<file path="src/rtl/admm_iteration_controller.sv">
// ADMM loop sequencer: steps primal/slack/dual/residual stages over level start/done
// handshakes, counts iterations, flips the z ping-pong bank and reports solve status.
module admm_iteration_controller #(
    parameter int unsigned ITER_WIDTH     = 16,
    parameter int unsigned CHECK_INTERVAL = 1,
    parameter int unsigned TIMEOUT_CYCLES = 65535,
    parameter int unsigned TIMER_WIDTH    = 17
) (
    input  logic                  clk,
    input  logic                  rst,
    input  logic                  start_solve,
    input  logic                  abort,
    input  logic [ITER_WIDTH-1:0] max_iter,
    output logic                  primal_start,
    input  logic                  primal_done,
    output logic                  slack_start,
    input  logic                  slack_done,
    output logic                  dual_start,
    input  logic                  dual_done,
    output logic                  resid_start,
    input  logic                  resid_done,
    input  logic                  resid_converged,
    output logic                  z_bank_sel,
    output logic                  busy,
    output logic [ITER_WIDTH-1:0] iter_count,
    output logic                  solve_done,
    output logic                  solve_converged,
    output logic                  timeout_err,
    output logic                  aborted
);

    localparam int unsigned INT_WIDTH = (CHECK_INTERVAL > 1) ? $clog2(CHECK_INTERVAL) : 1;

    typedef enum logic [2:0] {
        S_IDLE,
        S_PRIMAL,
        S_SLACK,
        S_DUAL,
        S_RESID,
        S_DECIDE,
        S_FINISH
    } state_t;

    typedef enum logic {
        PH_ASSERT,
        PH_RELEASE
    } phase_t;

    state_t                 state_q, state_d;
    phase_t                 phase_q, phase_d;
    logic [ITER_WIDTH-1:0]  max_iter_q, max_iter_d;
    logic [ITER_WIDTH-1:0]  iter_count_d;
    logic [INT_WIDTH-1:0]   int_cnt_q, int_cnt_d;
    logic [TIMER_WIDTH-1:0] timer_q, timer_d;
    logic                   conv_q, conv_d;
    logic                   z_bank_sel_d;
    logic                   busy_d;
    logic                   solve_done_d;
    logic                   solve_converged_d;
    logic                   timeout_err_d;
    logic                   aborted_d;
    logic                   primal_start_d, slack_start_d, dual_start_d, resid_start_d;

    logic                   stage_active;
    logic                   cur_done;
    logic                   phase_event;
    logic                   timer_expired;
    logic                   last_iter;
    logic                   interval_end;
    logic                   check_due;

    assign stage_active  = (state_q == S_PRIMAL) || (state_q == S_SLACK) ||
                           (state_q == S_DUAL)   || (state_q == S_RESID);
    assign cur_done      = (state_q == S_PRIMAL) ? primal_done :
                           (state_q == S_SLACK)  ? slack_done  :
                           (state_q == S_DUAL)   ? dual_done   :
                           (state_q == S_RESID)  ? resid_done  : 1'b0;
    // ASSERT waits for done high, RELEASE waits for it to fall back
    assign phase_event   = (phase_q == PH_ASSERT) ? cur_done : ~cur_done;
    assign timer_expired = (timer_q == TIMER_WIDTH'(TIMEOUT_CYCLES - 1));
    assign last_iter     = ((iter_count + ITER_WIDTH'(1)) == max_iter_q);
    assign interval_end  = (int_cnt_q == INT_WIDTH'(CHECK_INTERVAL - 1));
    assign check_due     = interval_end || last_iter;

    // State register plus all registered outputs
    always_ff @(posedge clk or negedge rst) begin
        if (!rst) begin
            state_q         <= S_IDLE;
            phase_q         <= PH_ASSERT;
            max_iter_q      <= '0;
            int_cnt_q       <= '0;
            timer_q         <= '0;
            conv_q          <= 1'b0;
            iter_count      <= '0;
            z_bank_sel      <= 1'b0;
            busy            <= 1'b0;
            solve_done      <= 1'b0;
            solve_converged <= 1'b0;
            timeout_err     <= 1'b0;
            aborted         <= 1'b0;
            primal_start    <= 1'b0;
            slack_start     <= 1'b0;
            dual_start      <= 1'b0;
            resid_start     <= 1'b0;
        end else begin
            state_q         <= state_d;
            phase_q         <= phase_d;
            max_iter_q      <= max_iter_d;
            int_cnt_q       <= int_cnt_d;
            timer_q         <= timer_d;
            conv_q          <= conv_d;
            iter_count      <= iter_count_d;
            z_bank_sel      <= z_bank_sel_d;
            busy            <= busy_d;
            solve_done      <= solve_done_d;
            solve_converged <= solve_converged_d;
            timeout_err     <= timeout_err_d;
            aborted         <= aborted_d;
            primal_start    <= primal_start_d;
            slack_start     <= slack_start_d;
            dual_start      <= dual_start_d;
            resid_start     <= resid_start_d;
        end
    end

    // Next-state logic; abort outranks both handshake progress and the watchdog
    always_comb begin : next_state
        state_d = state_q;
        phase_d = phase_q;
        case (state_q)
            S_IDLE: begin
                if (start_solve) begin
                    state_d = (max_iter == '0) ? S_FINISH : S_PRIMAL;
                    phase_d = PH_ASSERT;
                end
            end
            S_PRIMAL, S_SLACK, S_DUAL, S_RESID: begin
                if (abort) begin
                    state_d = S_FINISH;
                    phase_d = PH_ASSERT;
                end else if (phase_event) begin
                    if (phase_q == PH_ASSERT) begin
                        phase_d = PH_RELEASE;
                    end else begin
                        phase_d = PH_ASSERT;
                        case (state_q)
                            S_PRIMAL: state_d = S_SLACK;
                            S_SLACK:  state_d = S_DUAL;
                            S_DUAL:   state_d = check_due ? S_RESID : S_DECIDE;
                            default:  state_d = S_DECIDE;
                        endcase
                    end
                end else if (timer_expired) begin
                    state_d = S_FINISH;
                    phase_d = PH_ASSERT;
                end
            end
            S_DECIDE: begin
                phase_d = PH_ASSERT;
                if (abort || conv_q || last_iter) begin
                    state_d = S_FINISH;
                end else begin
                    state_d = S_PRIMAL;
                end
            end
            S_FINISH: begin
                if (!start_solve) begin
                    state_d = S_IDLE;
                end
            end
            default: begin
                state_d = S_IDLE;
                phase_d = PH_ASSERT;
            end
        endcase
    end

    // Next values for counters, flags and the registered outputs
    always_comb begin : output_logic
        max_iter_d        = max_iter_q;
        iter_count_d      = iter_count;
        int_cnt_d         = int_cnt_q;
        conv_d            = conv_q;
        z_bank_sel_d      = z_bank_sel;
        solve_converged_d = solve_converged;
        timeout_err_d     = timeout_err;
        aborted_d         = aborted;
        timer_d           = '0;

        // Starts follow the next state, so at most one is ever high and all drop on exit
        primal_start_d = (state_d == S_PRIMAL) && (phase_d == PH_ASSERT);
        slack_start_d  = (state_d == S_SLACK)  && (phase_d == PH_ASSERT);
        dual_start_d   = (state_d == S_DUAL)   && (phase_d == PH_ASSERT);
        resid_start_d  = (state_d == S_RESID)  && (phase_d == PH_ASSERT);
        busy_d         = (state_d != S_IDLE) && (state_d != S_FINISH);
        solve_done_d   = (state_d == S_FINISH);

        if (stage_active && (state_d == state_q) && (phase_d == phase_q)) begin
            timer_d = timer_q + TIMER_WIDTH'(1);
        end

        case (state_q)
            S_IDLE: begin
                if (start_solve) begin
                    max_iter_d        = max_iter;
                    iter_count_d      = '0;
                    int_cnt_d         = '0;
                    conv_d            = 1'b0;
                    solve_converged_d = 1'b0;
                    timeout_err_d     = 1'b0;
                    aborted_d         = 1'b0;
                end
            end
            S_PRIMAL, S_SLACK, S_DUAL, S_RESID: begin
                if (abort) begin
                    aborted_d = 1'b1;
                end else if (!phase_event && timer_expired) begin
                    timeout_err_d = 1'b1;
                end else if ((state_q == S_RESID) && (phase_q == PH_ASSERT) && phase_event) begin
                    conv_d = resid_converged;
                end
            end
            S_DECIDE: begin
                if (abort) begin
                    aborted_d = 1'b1;
                end else begin
                    iter_count_d = iter_count + ITER_WIDTH'(1);
                    int_cnt_d    = interval_end ? '0 : int_cnt_q + INT_WIDTH'(1);
                    conv_d       = 1'b0;
                    if (conv_q) begin
                        solve_converged_d = 1'b1;
                    end else if (!last_iter) begin
                        z_bank_sel_d = ~z_bank_sel;
                    end
                end
            end
            default: begin
            end
        endcase
    end

endmodule

</file>
<file path="config.mk">
export PLATFORM = ihp-sg13g2
export DESIGN_NAME = admm_iteration_controller
export DESIGN_NICKNAME = d
export VERILOG_FILES = /design/src/rtl/admm_iteration_controller.sv
export SDC_FILE = /design/constraint.sdc
export NUM_CORES = 1
export LEC_CHECK = 0
export ABC_AREA = 1
export BUFFER_PORTS_ARGS = -buffer_cell sg13g2_buf_2
export CORE_MARGIN = 20
export CORE_UTILIZATION = 50
export DETAILED_ROUTE_END_ITERATION = 10
export GPL_TIMING_DRIVEN = 0
export PLACE_DENSITY = 0.79
export SETUP_SLACK_MARGIN = 0.02
export SYNTH_ARGS = -nofsm -noshare
export SYNTH_HDL_FRONTEND = slang
export SYNTH_SLANG_ARGS = --single-unit
</file>
<file path="constraint.sdc">
create_clock -name clk -period 2.9 [get_ports clk]
set_clock_uncertainty 0.05 [all_clocks]
set_input_delay 0.58 -clock clk [delete_from_list [all_inputs] [get_ports clk]]
set_output_delay 0.58 -clock clk [all_outputs]
set_load 0.02 [all_outputs]
</file>
==> results.py, run 1 <==
metrics = {
    "route": {
        "wirelength_um": 11800,
        "drt_first_pass_iters": 4,
        "first_iter_violations": 217,
        "ant_nets": 0,
        "viasPerCell": 6.03,
        "drt_drc_violations_left": 0,
        "wl_per_cell_um": 23.4,
        "num_vias": 3039,
    },
    "worst_setup_path": {
        "worst-setup-path-type": "flop to flop",
        "r2r-start": "iter_count[0]",
        "reg2reg_slack_ns": 0.31,
        "crit_arrival_ns": 2.74,
        "path_max_fanout": 8,
        "crit_required_ns": 3.05,
        "cp-start-kind": "flop",
        "path_cells": "buf_8, nand3_1, nor3_2, nand4_1, nor3_2, nand3_1, nor3_2, xnor2_1, xor2_1, nand3_1, nand2_2, nand2_2, nand4_1, nand2_2, buf_8, buf_2, nor3_2",
        "crit_path_start": "iter_count[0]",
        "timing.critical_path.slowest_cell_delay_ns": 0.20,
        "endpoint_kind": "flop",
        "cpMostUsedCell": "nor3_2",
        "slowest_stage": "dfrbpq_1",
    },
    "placement": {
        "dp.final_hpwl_um": 9020,
        "place_congestion": 0.547,
        "placed_area_um2": 6850,
        "port_buffers": 50,
    },
    "floorplanning": {
        "dieWidth_um": 152,
        "io_pins": 51,
        "dieHeight_um": 152,
        "coreArea_um2": 11800,
        "placementRows": 28,
        "tap-cell-count": 0,
        "die-area_um2": 23100,
        "start_util_pct": 53.2,
    },
    "cells_and_area": {
        "drive_gt1_share_pct": 18.3,
        "layout.nets": 531,
        "final_common_cell": "nand2_1",
        "diodes": 0,
        "final_cell_mix": "nand2_1, dfrbpq_1, buf_2, inv_1, buf_1",
        "area_growth_pct": 17.5,
        "multi_input_area_um2": 2750,
        "final_area_um2": 7360,
        "utilization_pct": 62.5,
        "fill_cells": 572,
        "seq_area_um2": 3140,
    },
    "power": {
        "worst_ir_drop_vdd_v": 0.00526,
        "power.density_nw_per_um2": 439,
        "leakagePower_uw": 0.326,
    },
    "clock_network": {
        "clockBufferDepth": 2,
        "cts_htree_levels": 4,
        "clock-sinks": 64,
        "cts_tree": "done",
        "clk_pin_slew_ns": 0.03,
        "insertion_delay_ns": 0.33,
        "cts-root-buf": "buf_4",
        "cts_buffers": 17,
    },
    "yosys": {
        "synth_nets": 429,
        "synth_cells": 404,
        "ys_warn_count": 1,
        "synth.distinct_cells": 23,
        "syn_area_um2": 6270,
        "synth_area_per_cell_um2": 15.5,
        "yosysSeqAreaShare_pct": 50.0,
        "yosys_register_bits": 64,
    },
    "global_routing": {
        "globalRouteTotalUtil_pct": 7.02,
        "grt_max_degree": 17,
        "grt_pass1_wl_um": 18300,
        "grt_pass1_vias": 2929,
        "grt-ovfl-total": 0,
        "grt_antenna_before_repair": 0,
    },
    "sta": {
        "fmax_mhz": 387,
        "min_period_over_period_pct": 89.2,
        "finalHoldViolCount": 0,
        "drv_slew": 0,
        "fanout_violations": 1,
        "max_slew_margin_pct": 86.1,
        "fin_crit_ns": 2.59,
        "worst_pin_slew_ns": 0.349,
        "setup_viol_count_final": 0,
    },
    "min_path": {
        "holdCritPathClass": "flop to flop",
        "hold_start": "z_bank_sel",
    },
    "run_status": {
        "violations": "fanout limit",
        "outcome": "finished with violations",
    },
    "job": {
        "maxCapViolCount": 0,
    },
}
[synth_stat cells (all sizes together)]
master  instances  area [µm²]
mux2           10         181
nand2b          6        54.4
nand3          22         200
a221oi          1        14.5
nor4            7        76.2
nand4           6        65.3
a21o            1        12.7
nor2b           4        36.3
dfrbpq         64        3140
a21oi           6        54.4
and3            1        12.7
inv            50         272
nor2           29         210
xnor2          23         334
nor3           32         385
nand2          90         671
xor2            8         116
o21ai          34         308
a22oi           1        10.8
buf             9         114
[path summary, 6_finish.rpt]
| kind | end | cells past startpoint |
|---|---|---|
| worst max-delay path | timer_q[11] | 17 |
| worst min-delay path | z_bank_sel | 1 |
| worst max register to register | timer_q[11] | 17 |
| worst min register to register | z_bank_sel | 1 |
| max in group asynchronous | timer_q[12] | 4 |
| min in group asynchronous | state_q[1] | 3 |
[flip-flops by register name, summed over array words and instances, names as in the netlist]
| register | flops |
|---|---|
| resid_start | 1 |
| iter_count | 16 |
| solve_converged | 1 |
| conv_q | 1 |
| max_iter_q | 16 |
| phase_q | 1 |
| aborted | 1 |
| primal_start | 1 |
| timer_q | 17 |
| z_bank_sel | 1 |
| dual_start | 1 |
| solve_done | 1 |
| busy | 1 |
| state_q | 3 |
| slack_start | 1 |
| timeout_err | 1 |
[timing repair]
action                                 CTS  global route
endpoints found under the hold margin    0             0
hold buffers                             0             0
gates cloned                             0             0
pin swaps                                1             9
setup buffers                            1            14
resized for setup                        0             5
setup endpoints to repair                8            17
[final cells by class]
cell class | count | area share (%)
Multi-Input combinational cell | 281 | 37.3
Clock buffer | 17 | 5.32
Buffer | 9 | 1.55
Inverter | 50 | 3.70
Timing Repair Buffer | 83 | 9.53
Sequential cell | 64 | 42.6
[report_power, final]
part	internal (µW)	switching, µW
Sequential	1500	79.8
Combinational	406	596
Clock	415	240
Total	2320	916
[kinds of logic after synthesis]
family	count (synthesis)	share of synthesized area (%)
simple gates	197	27.3
mux	10	2.90
xor+xnor	31	7.18
compound gates	43	6.40
flops	64	50.0
buf+inv	59	6.17
[worst max-delay path: cells and delay by family (launching register included)]
| kind | cells | cell delay, ns |
|---|---|---|
| and+or+nand+nor | 12 | 1.55 |
| buffers and inverters | 3 | 0.36 |
| xor gates and xnor gates | 2 | 0.31 |
| DFF | 1 | 0.20 |
[layer usage]
layer	track usage, %	part of all wire (%)	wire (µm)
Metal5	0	0	0
Metal4	0	4.2	493
Metal3	11.4	44	5230
Metal2	17.4	52	6090
[per-stage QoR]
| step | std cells | hold slack, ns | TNS [ns] | worst slack (ns) | total power (µW) |
|---|---|---|---|---|---|
| after CTS | 490 | 0.242 | 0 | 0.0254 | 3190 |
| after global routing | 504 | 0.254 | -0.00729 | -0.00606 | 3390 |
| after global placement | 454 | 0.223 | 0 | 0.236 | 2450 |
| after floorplan | 404 | 0.224 | 0 | 0.565 | 2240 |
| final | 504 | 0.238 | 0 | 0.314 | 3230 |
| after detailed placement | 472 | 0.230 | -0.514 | -0.0702 | 2520 |
Note: power is estimated with default switching activity, not from simulation.
==> inputs of run 2 (changes only) <==
==> constraint.sdc (replaced) <==
create_clock -name clk -period 2.5 [get_ports clk]
set_clock_uncertainty 0.05 [all_clocks]
set_input_delay 0.5 -clock clk [delete_from_list [all_inputs] [get_ports clk]]
set_output_delay 0.5 -clock clk [all_outputs]
set_load 0.02 [all_outputs]
==> run 2 against run 1 <==
  * Clock power up 16%
  * Critical endpoint is now iter_count[12]
  * Fmax up 8.5%
  * Count of clock-buffer cells in the layout is the same
  * The flow still finishes with violations (fanout limit)
  * Largest cell class unchanged
  * Non-clock buffer count increased by 36
  * Global-route usage up 0.24 points
  * Via count up 6.6%
  * Highest routed layer unchanged
  * Utilization is 3.9 points higher
==> results.py, run 2 (synthesized netlist as in run 1, its figures left out) <==
metrics = {
    "floorplanning": {
        "coreArea_um2": 11800,
        "placementRows": 28,
        "start_util_pct": 53.2,
        "dieWidth_um": 152,
        "tap-cell-count": 0,
        "dieHeight_um": 152,
        "die-area_um2": 23100,
        "io_pins": 51,
    },
    "route": {
        "drt_first_pass_iters": 5,
        "wl_per_cell_um": 23.7,
        "metal2Wirelength_um": 6470,
        "wl_metal3_um": 5620,
        "first_iter_violations": 229,
        "drt_drc_violations_left": 0,
        "viasPerCell": 6.00,
        "num_vias": 3240,
        "route.metal4.wl_um": 732,
        "wirelength_um": 12800,
        "ant_nets": 0,
    },
    "clock_network": {
        "clock-sinks": 64,
        "ctsHoldBuffers": 0,
        "clk_pin_slew_ns": 0.03,
        "insertion_delay_ns": 0.33,
        "cts-root-buf": "buf_4",
        "cts_tree": "done",
        "clockBufferDepth": 2,
        "cts_buffers": 17,
        "cts_htree_levels": 4,
    },
    "worst_setup_path": {
        "slowest_stage": "dfrbpq_1",
        "reg2reg_to": "iter_count[12]",
        "cpMostUsedCell": "buf_1",
        "crit_arrival_ns": 2.54,
        "crit_path_start": "iter_count[3]",
        "crit_required_ns": 2.66,
        "crit_end": "iter_count[12]",
        "crit_family": "buffers and inverters",
        "cp-start-kind": "flop",
        "r2r_cells": 24,
        "endpoint_kind": "flop",
        "path_buf_inv": 18,
        "worst-path-stages": 24,
        "reg2reg_slack_ns": 0.12,
        "path_max_fanout": 4,
        "path_cells": "inv_1, nor3_2, nand4_1, nor3_2, buf_2, nand4_1, nand2_1, buf_1, buf_1, buf_1, buf_1, buf_1, buf_1, buf_1, buf_1, buf_1, buf_1, buf_1, buf_1, buf_1, buf_1, buf_1, buf_1, o21ai_1",
        "worst-setup-path-type": "flop to flop",
        "r2r-start": "iter_count[3]",
        "timing.critical_path.slowest_cell_delay_ns": 0.21,
    },
    "power": {
        "power.internal_uw": 2900,
        "p_comb_share_pct": 36.3,
        "worst_ir_drop_vdd_v": 0.00861,
        "power_frac_clock_pct": 18.7,
        "leakagePower_uw": 0.306,
        "seq_power_share_pct": 44.9,
        "power.density_nw_per_um2": 519,
        "p_sw_share_pct": 28.7,
        "switchingPower_uw": 1170,
    },
    "sta": {
        "hold_slack_ns": 0.236,
        "max_slew_margin_pct": 86.5,
        "fin_crit_ns": 2.38,
        "rsz0062_at_grt": "true",
        "finalHoldViolCount": 0,
        "drv_slew": 0,
        "fanout_violations": 1,
        "setup_viol_count_final": 0,
        "worst_pin_slew_ns": 0.339,
        "min_period_over_period_pct": 95.3,
        "setup_ws_ns": 0.117,
        "fmax_mhz": 420,
    },
    "cells_and_area": {
        "layout.nets": 567,
        "reg.largest.list": "timer_q: 17 flops, iter_count: 16 flops, max_iter_q: 16 flops",
        "final_area_um2": 7820,
        "final_common_cell": "nand2_1",
        "area_growth_pct": 24.9,
        "largest_reg_flops": 17,
        "drive_gt1_share_pct": 21.5,
        "final_cell_mix": "nand2_1, buf_1, dfrbpq_1, buf_2, inv_1",
        "regMostFlops": "timer_q",
        "diodes": 0,
    },
    "placement": {
        "port_buffers": 50,
        "dp.final_hpwl_um": 9020,
        "placed_area_um2": 6850,
        "place_ws_ns": -0.470,
        "place_congestion": 0.547,
    },
    "global_routing": {
        "grt_pass1_wl_um": 19000,
        "grt_pass1_vias": 3015,
        "grt_antenna_before_repair": 0,
        "grt_max_degree": 17,
        "globalRouteTotalUtil_pct": 7.26,
        "grt-ovfl-total": 0,
    },
    "job": {
        "maxCapViolCount": 0,
    },
    "min_path": {
        "holdCritPathClass": "flop to flop",
    },
    "run_status": {
        "violations": "fanout limit",
        "outcome": "finished with violations",
    },
}
run 2: cell count changes in the layout (fill, tap and decap cells not counted), moves of 4 or more:
cell / before / now
nor3_1: 19 / 15
nand2_2: 6 / 12
nor3_2: 13 / 17
buf_1: 37 / 66
nand2_1: 84 / 78
run 2: timing repair:
item,CTS,global route
setup buffers,25,34
endpoints found under the hold margin,0,0
endpoints found under the setup margin,23,26
pin swaps,14,26
gates resized for setup,10,26
run 2: worst min-delay path by stage:
stage	startpoint	end	slack [ns]	cells after the start
global placement	z_bank_sel	z_bank_sel	0.22	1
floorplan	timer_q[0]	timer_q[0]	0.22	1
finish	z_bank_sel	z_bank_sel	0.24	1
global route	z_bank_sel	z_bank_sel	0.25	1
detailed placement	z_bank_sel	z_bank_sel	0.23	1
CTS	z_bank_sel	z_bank_sel	0.24	1
run 2: worst reg2reg max path, stage delays in order (launching register included):
cell,delay (ns)
dfrbpq_1,0.21
inv_1,0.09
nor3_2,0.14
nand4_1,0.18
nor3_2,0.13
buf_2,0.12
nand4_1,0.15
nand2_1,0.09
buf_1,0.08
buf_1,0.06
buf_1,0.06
buf_1,0.06
buf_1,0.07
buf_1,0.07
buf_1,0.07
buf_1,0.06
buf_1,0.06
buf_1,0.06
buf_1,0.07
buf_1,0.07
buf_1,0.07
buf_1,0.07
buf_1,0.06
buf_1,0.07
o21ai_1,0.05
run 2: power by group through the flow:
stage / clock network, µW / registers (µW) / logic, µW
final: 761 / 1830 / 1480
after global placement: 0 / 1840 / 1010
after global routing: 816 / 1840 / 1590
after detailed placement: 0 / 1840 / 1080
after CTS: 774 / 1830 / 1170
after floorplan: 0 / 1860 / 740
run 2: layout make-up:
| class | instances | area [µm²] |
|---|---|---|
| Inverter | 50 | 287 |
| Multi-Input combinational cell | 281 | 2820 |
| Timing Repair Buffer | 120 | 1100 |
| Fill cell | 541 | 3960 |
| Sequential cell | 64 | 3140 |
| Buffer | 8 | 90.7 |
| Clock buffer | 17 | 392 |
run 2: per-stage QoR:
stage          instances  util (%)  power (µW)  TNS, ns
3_5_place_dp         472      58.1        2920    -5.64
4_1_cts              512      63.1        3770        0
2_1_floorplan        404         -        2600        0
3_3_place_gp         454      57.0        2850    -2.16
6_report             540      66.4        4060        0
5_1_grt              540      66.4        4240    -1.84
run 2: layer usage:
layer	share of wire [%]	vias to the layer above	global-route usage, %
Metal5	0	-	0
Metal3	44	135	11.5
Metal1	-	1642	-
Metal2	50	1463	18.3
Metal4	5.7	0	0
==> inputs of run 3 (changes only) <==
==> constraint.sdc (replaced) <==
create_clock -name clk -period 2.4 [get_ports clk]
set_clock_uncertainty 0.05 [all_clocks]
set_input_delay 0.48 -clock clk [delete_from_list [all_inputs] [get_ports clk]]
set_output_delay 0.48 -clock clk [all_outputs]
set_load 0.02 [all_outputs]
==> run 3 against run 2 <==
  * The flow still finishes with violations (fanout limit)
  * Combinational power increased by 7%
  * Sequential power increased by 4%
  * Non-clock buffer count up 1
  * Count of clock-buffer cells in the layout is the same
==> results.py, run 3 (synthesized netlist as in run 1, its figures left out) <==
metrics = {
    "sta": {
        "setup_viol_count_final": 0,
        "worst_pin_slew_ns": 0.306,
        "max_slew_margin_pct": 87.8,
        "rsz0062_at_grt": "true",
        "fmax_mhz": 418,
        "drv_slew": 0,
        "fanout_violations": 1,
        "fin_crit_ns": 2.39,
        "hold_slack_ns": 0.242,
        "finalHoldViolCount": 0,
        "min_period_over_period_pct": 99.8,
    },
    "floorplanning": {
        "tap-cell-count": 0,
        "io_pins": 51,
        "dieWidth_um": 152,
        "start_util_pct": 53.2,
        "placementRows": 28,
        "dieHeight_um": 152,
        "coreArea_um2": 11800,
        "die-area_um2": 23100,
    },
    "worst_setup_path": {
        "cp-start-kind": "flop",
        "r2r-start": "iter_count[0]",
        "crit_required_ns": 2.56,
        "reg2reg_to": "iter_count[12]",
        "worst-setup-path-type": "flop to flop",
        "endpoint_kind": "flop",
        "reg2reg_slack_ns": 0.006,
        "r2r_cells": 24,
        "crit_arrival_ns": 2.56,
        "path_max_fanout": 3,
    },
    "global_routing": {
        "grt_pass1_wl_um": 19200,
        "grt_antenna_before_repair": 0,
        "globalRouteTotalUtil_pct": 7.39,
        "grt_max_degree": 17,
        "grt_pass1_vias": 3063,
        "grt-ovfl-total": 0,
    },
    "route": {
        "drt_first_pass_iters": 4,
        "wl_per_cell_um": 23.6,
        "first_iter_violations": 259,
        "ant_nets": 0,
        "drt_drc_violations_left": 0,
        "wirelength_um": 12800,
        "viasPerCell": 5.87,
        "num_vias": 3178,
    },
    "clock_network": {
        "cts_htree_levels": 4,
        "insertion_delay_ns": 0.33,
        "cts-root-buf": "buf_4",
        "cts_tree": "done",
        "clockBufferDepth": 2,
        "clock-sinks": 64,
        "cts_buffers": 17,
        "ctsHoldBuffers": 0,
        "clk_pin_slew_ns": 0.03,
    },
    "cells_and_area": {
        "reg.largest.list": "timer_q: 17 flops, iter_count: 16 flops, max_iter_q: 16 flops",
        "utilization_pct": 66.6,
        "regMostFlops": "timer_q",
        "final_cell_mix": "nand2_1, buf_1, dfrbpq_1, buf_2, inv_1",
        "largest_reg_flops": 17,
        "final_common_cell": "nand2_1",
        "drive_gt1_share_pct": 23.5,
        "diodes": 0,
        "stdcell_count": 541,
        "area_growth_pct": 25.3,
        "final_area_um2": 7850,
        "layout.nets": 568,
    },
    "min_path": {
        "min_to": "z_bank_sel",
        "holdCritPathClass": "flop to flop",
        "whs_path_depth": 1,
        "hold_start": "z_bank_sel",
    },
    "placement": {
        "placed_area_um2": 6850,
        "dp.cells": 472,
        "place_congestion": 0.547,
        "port_buffers": 50,
        "dp.final_hpwl_um": 9020,
    },
    "power": {
        "power.density_nw_per_um2": 545,
        "finalPower_uw": 4280,
        "leakagePower_uw": 0.304,
        "worst_ir_drop_vdd_v": 0.00513,
    },
    "run_status": {
        "violations": "fanout limit",
        "outcome": "finished with violations",
    },
    "job": {
        "maxCapViolCount": 0,
    },
}
==> run 3: cell count changes in the layout (fill, tap and decap cells not counted), moves of 2 or more <==
cell,change
buf_1,-3
buf_2,+5
inv_4,+2
nand2_1,-2
nand2_2,+2
nor2_1,-3
nor2_2,+3
==> run 3: final cells by class <==
cell class                      count  area, µm²
Buffer                              8       90.7
Multi-Input combinational cell    281       2840
Timing Repair Buffer              121       1110
Inverter                           50        285
Clock buffer                       17        392
Sequential cell                    64       3140
Fill cell                         544       3930
==> run 3: per-stage QoR <==
step	setup slack [ns]	TNS, ns
floorplan	0.0655	0
global placement	-0.264	-4.30
detailed placement	-0.570	-7.92
CTS	-0.00734	-0.0226
global route	-0.239	-3.81
finish	0.00588	0
==> run 3: timing repair <==
action | CTS | global route
resized for setup | 24 | 26
setup buffers | 34 | 29
pin swaps | 23 | 29
endpoints found under the setup margin | 23 | 31
==> run 3: layer usage <==
| metal | wire length (µm) | vias to the layer above | GRT usage [%] |
|---|---|---|---|
| Metal3 | 5580 | 110 | 11.9 |
| Metal1 | - | 1640 | - |
| Metal5 | 22 | - | 0 |
| Metal4 | 497 | 3 | 0 |
| Metal2 | 6680 | 1425 | 18.4 |
==> run 3: worst max-delay path by stage <==
stage / end / slack, ns / startpoint / depth (start not counted)
after floorplan: timer_q[10] / 0.07 / iter_count[0] / 20
after global placement: timer_q[10] / -0.26 / iter_count[0] / 18
after detailed placement: timer_q[10] / -0.57 / iter_count[0] / 18
after CTS: timer_q[10] / -0.007 / iter_count[0] / 19
after global routing: iter_count[12] / -0.24 / iter_count[3] / 24
final: iter_count[12] / 0.006 / iter_count[0] / 24
==> run 3: report_power, final <==
| part | internal [µW] | switching, µW |
|---|---|---|
| logic | 735 | 849 |
| registers | 1810 | 92.3 |
| clock network | 501 | 291 |
| total | 3040 | 1230 |
==> run 3: worst max-delay path, cell delays in order (launching register included) <==
cell and delay [ns]:
dfrbpq_2 0.20, nand3_1 0.12, nor3_2 0.13, nand4_1 0.18, nor3_2 0.13, buf_2 0.12
nand4_1 0.15, nand2_1 0.09, buf_1 0.08, buf_1 0.06, buf_1 0.06, buf_1 0.06
buf_1 0.07, buf_1 0.07, buf_1 0.07, buf_1 0.06, buf_1 0.06, buf_1 0.06
buf_1 0.07, buf_1 0.07, buf_1 0.07, buf_1 0.07, buf_1 0.06, buf_1 0.07
o21ai_1 0.05
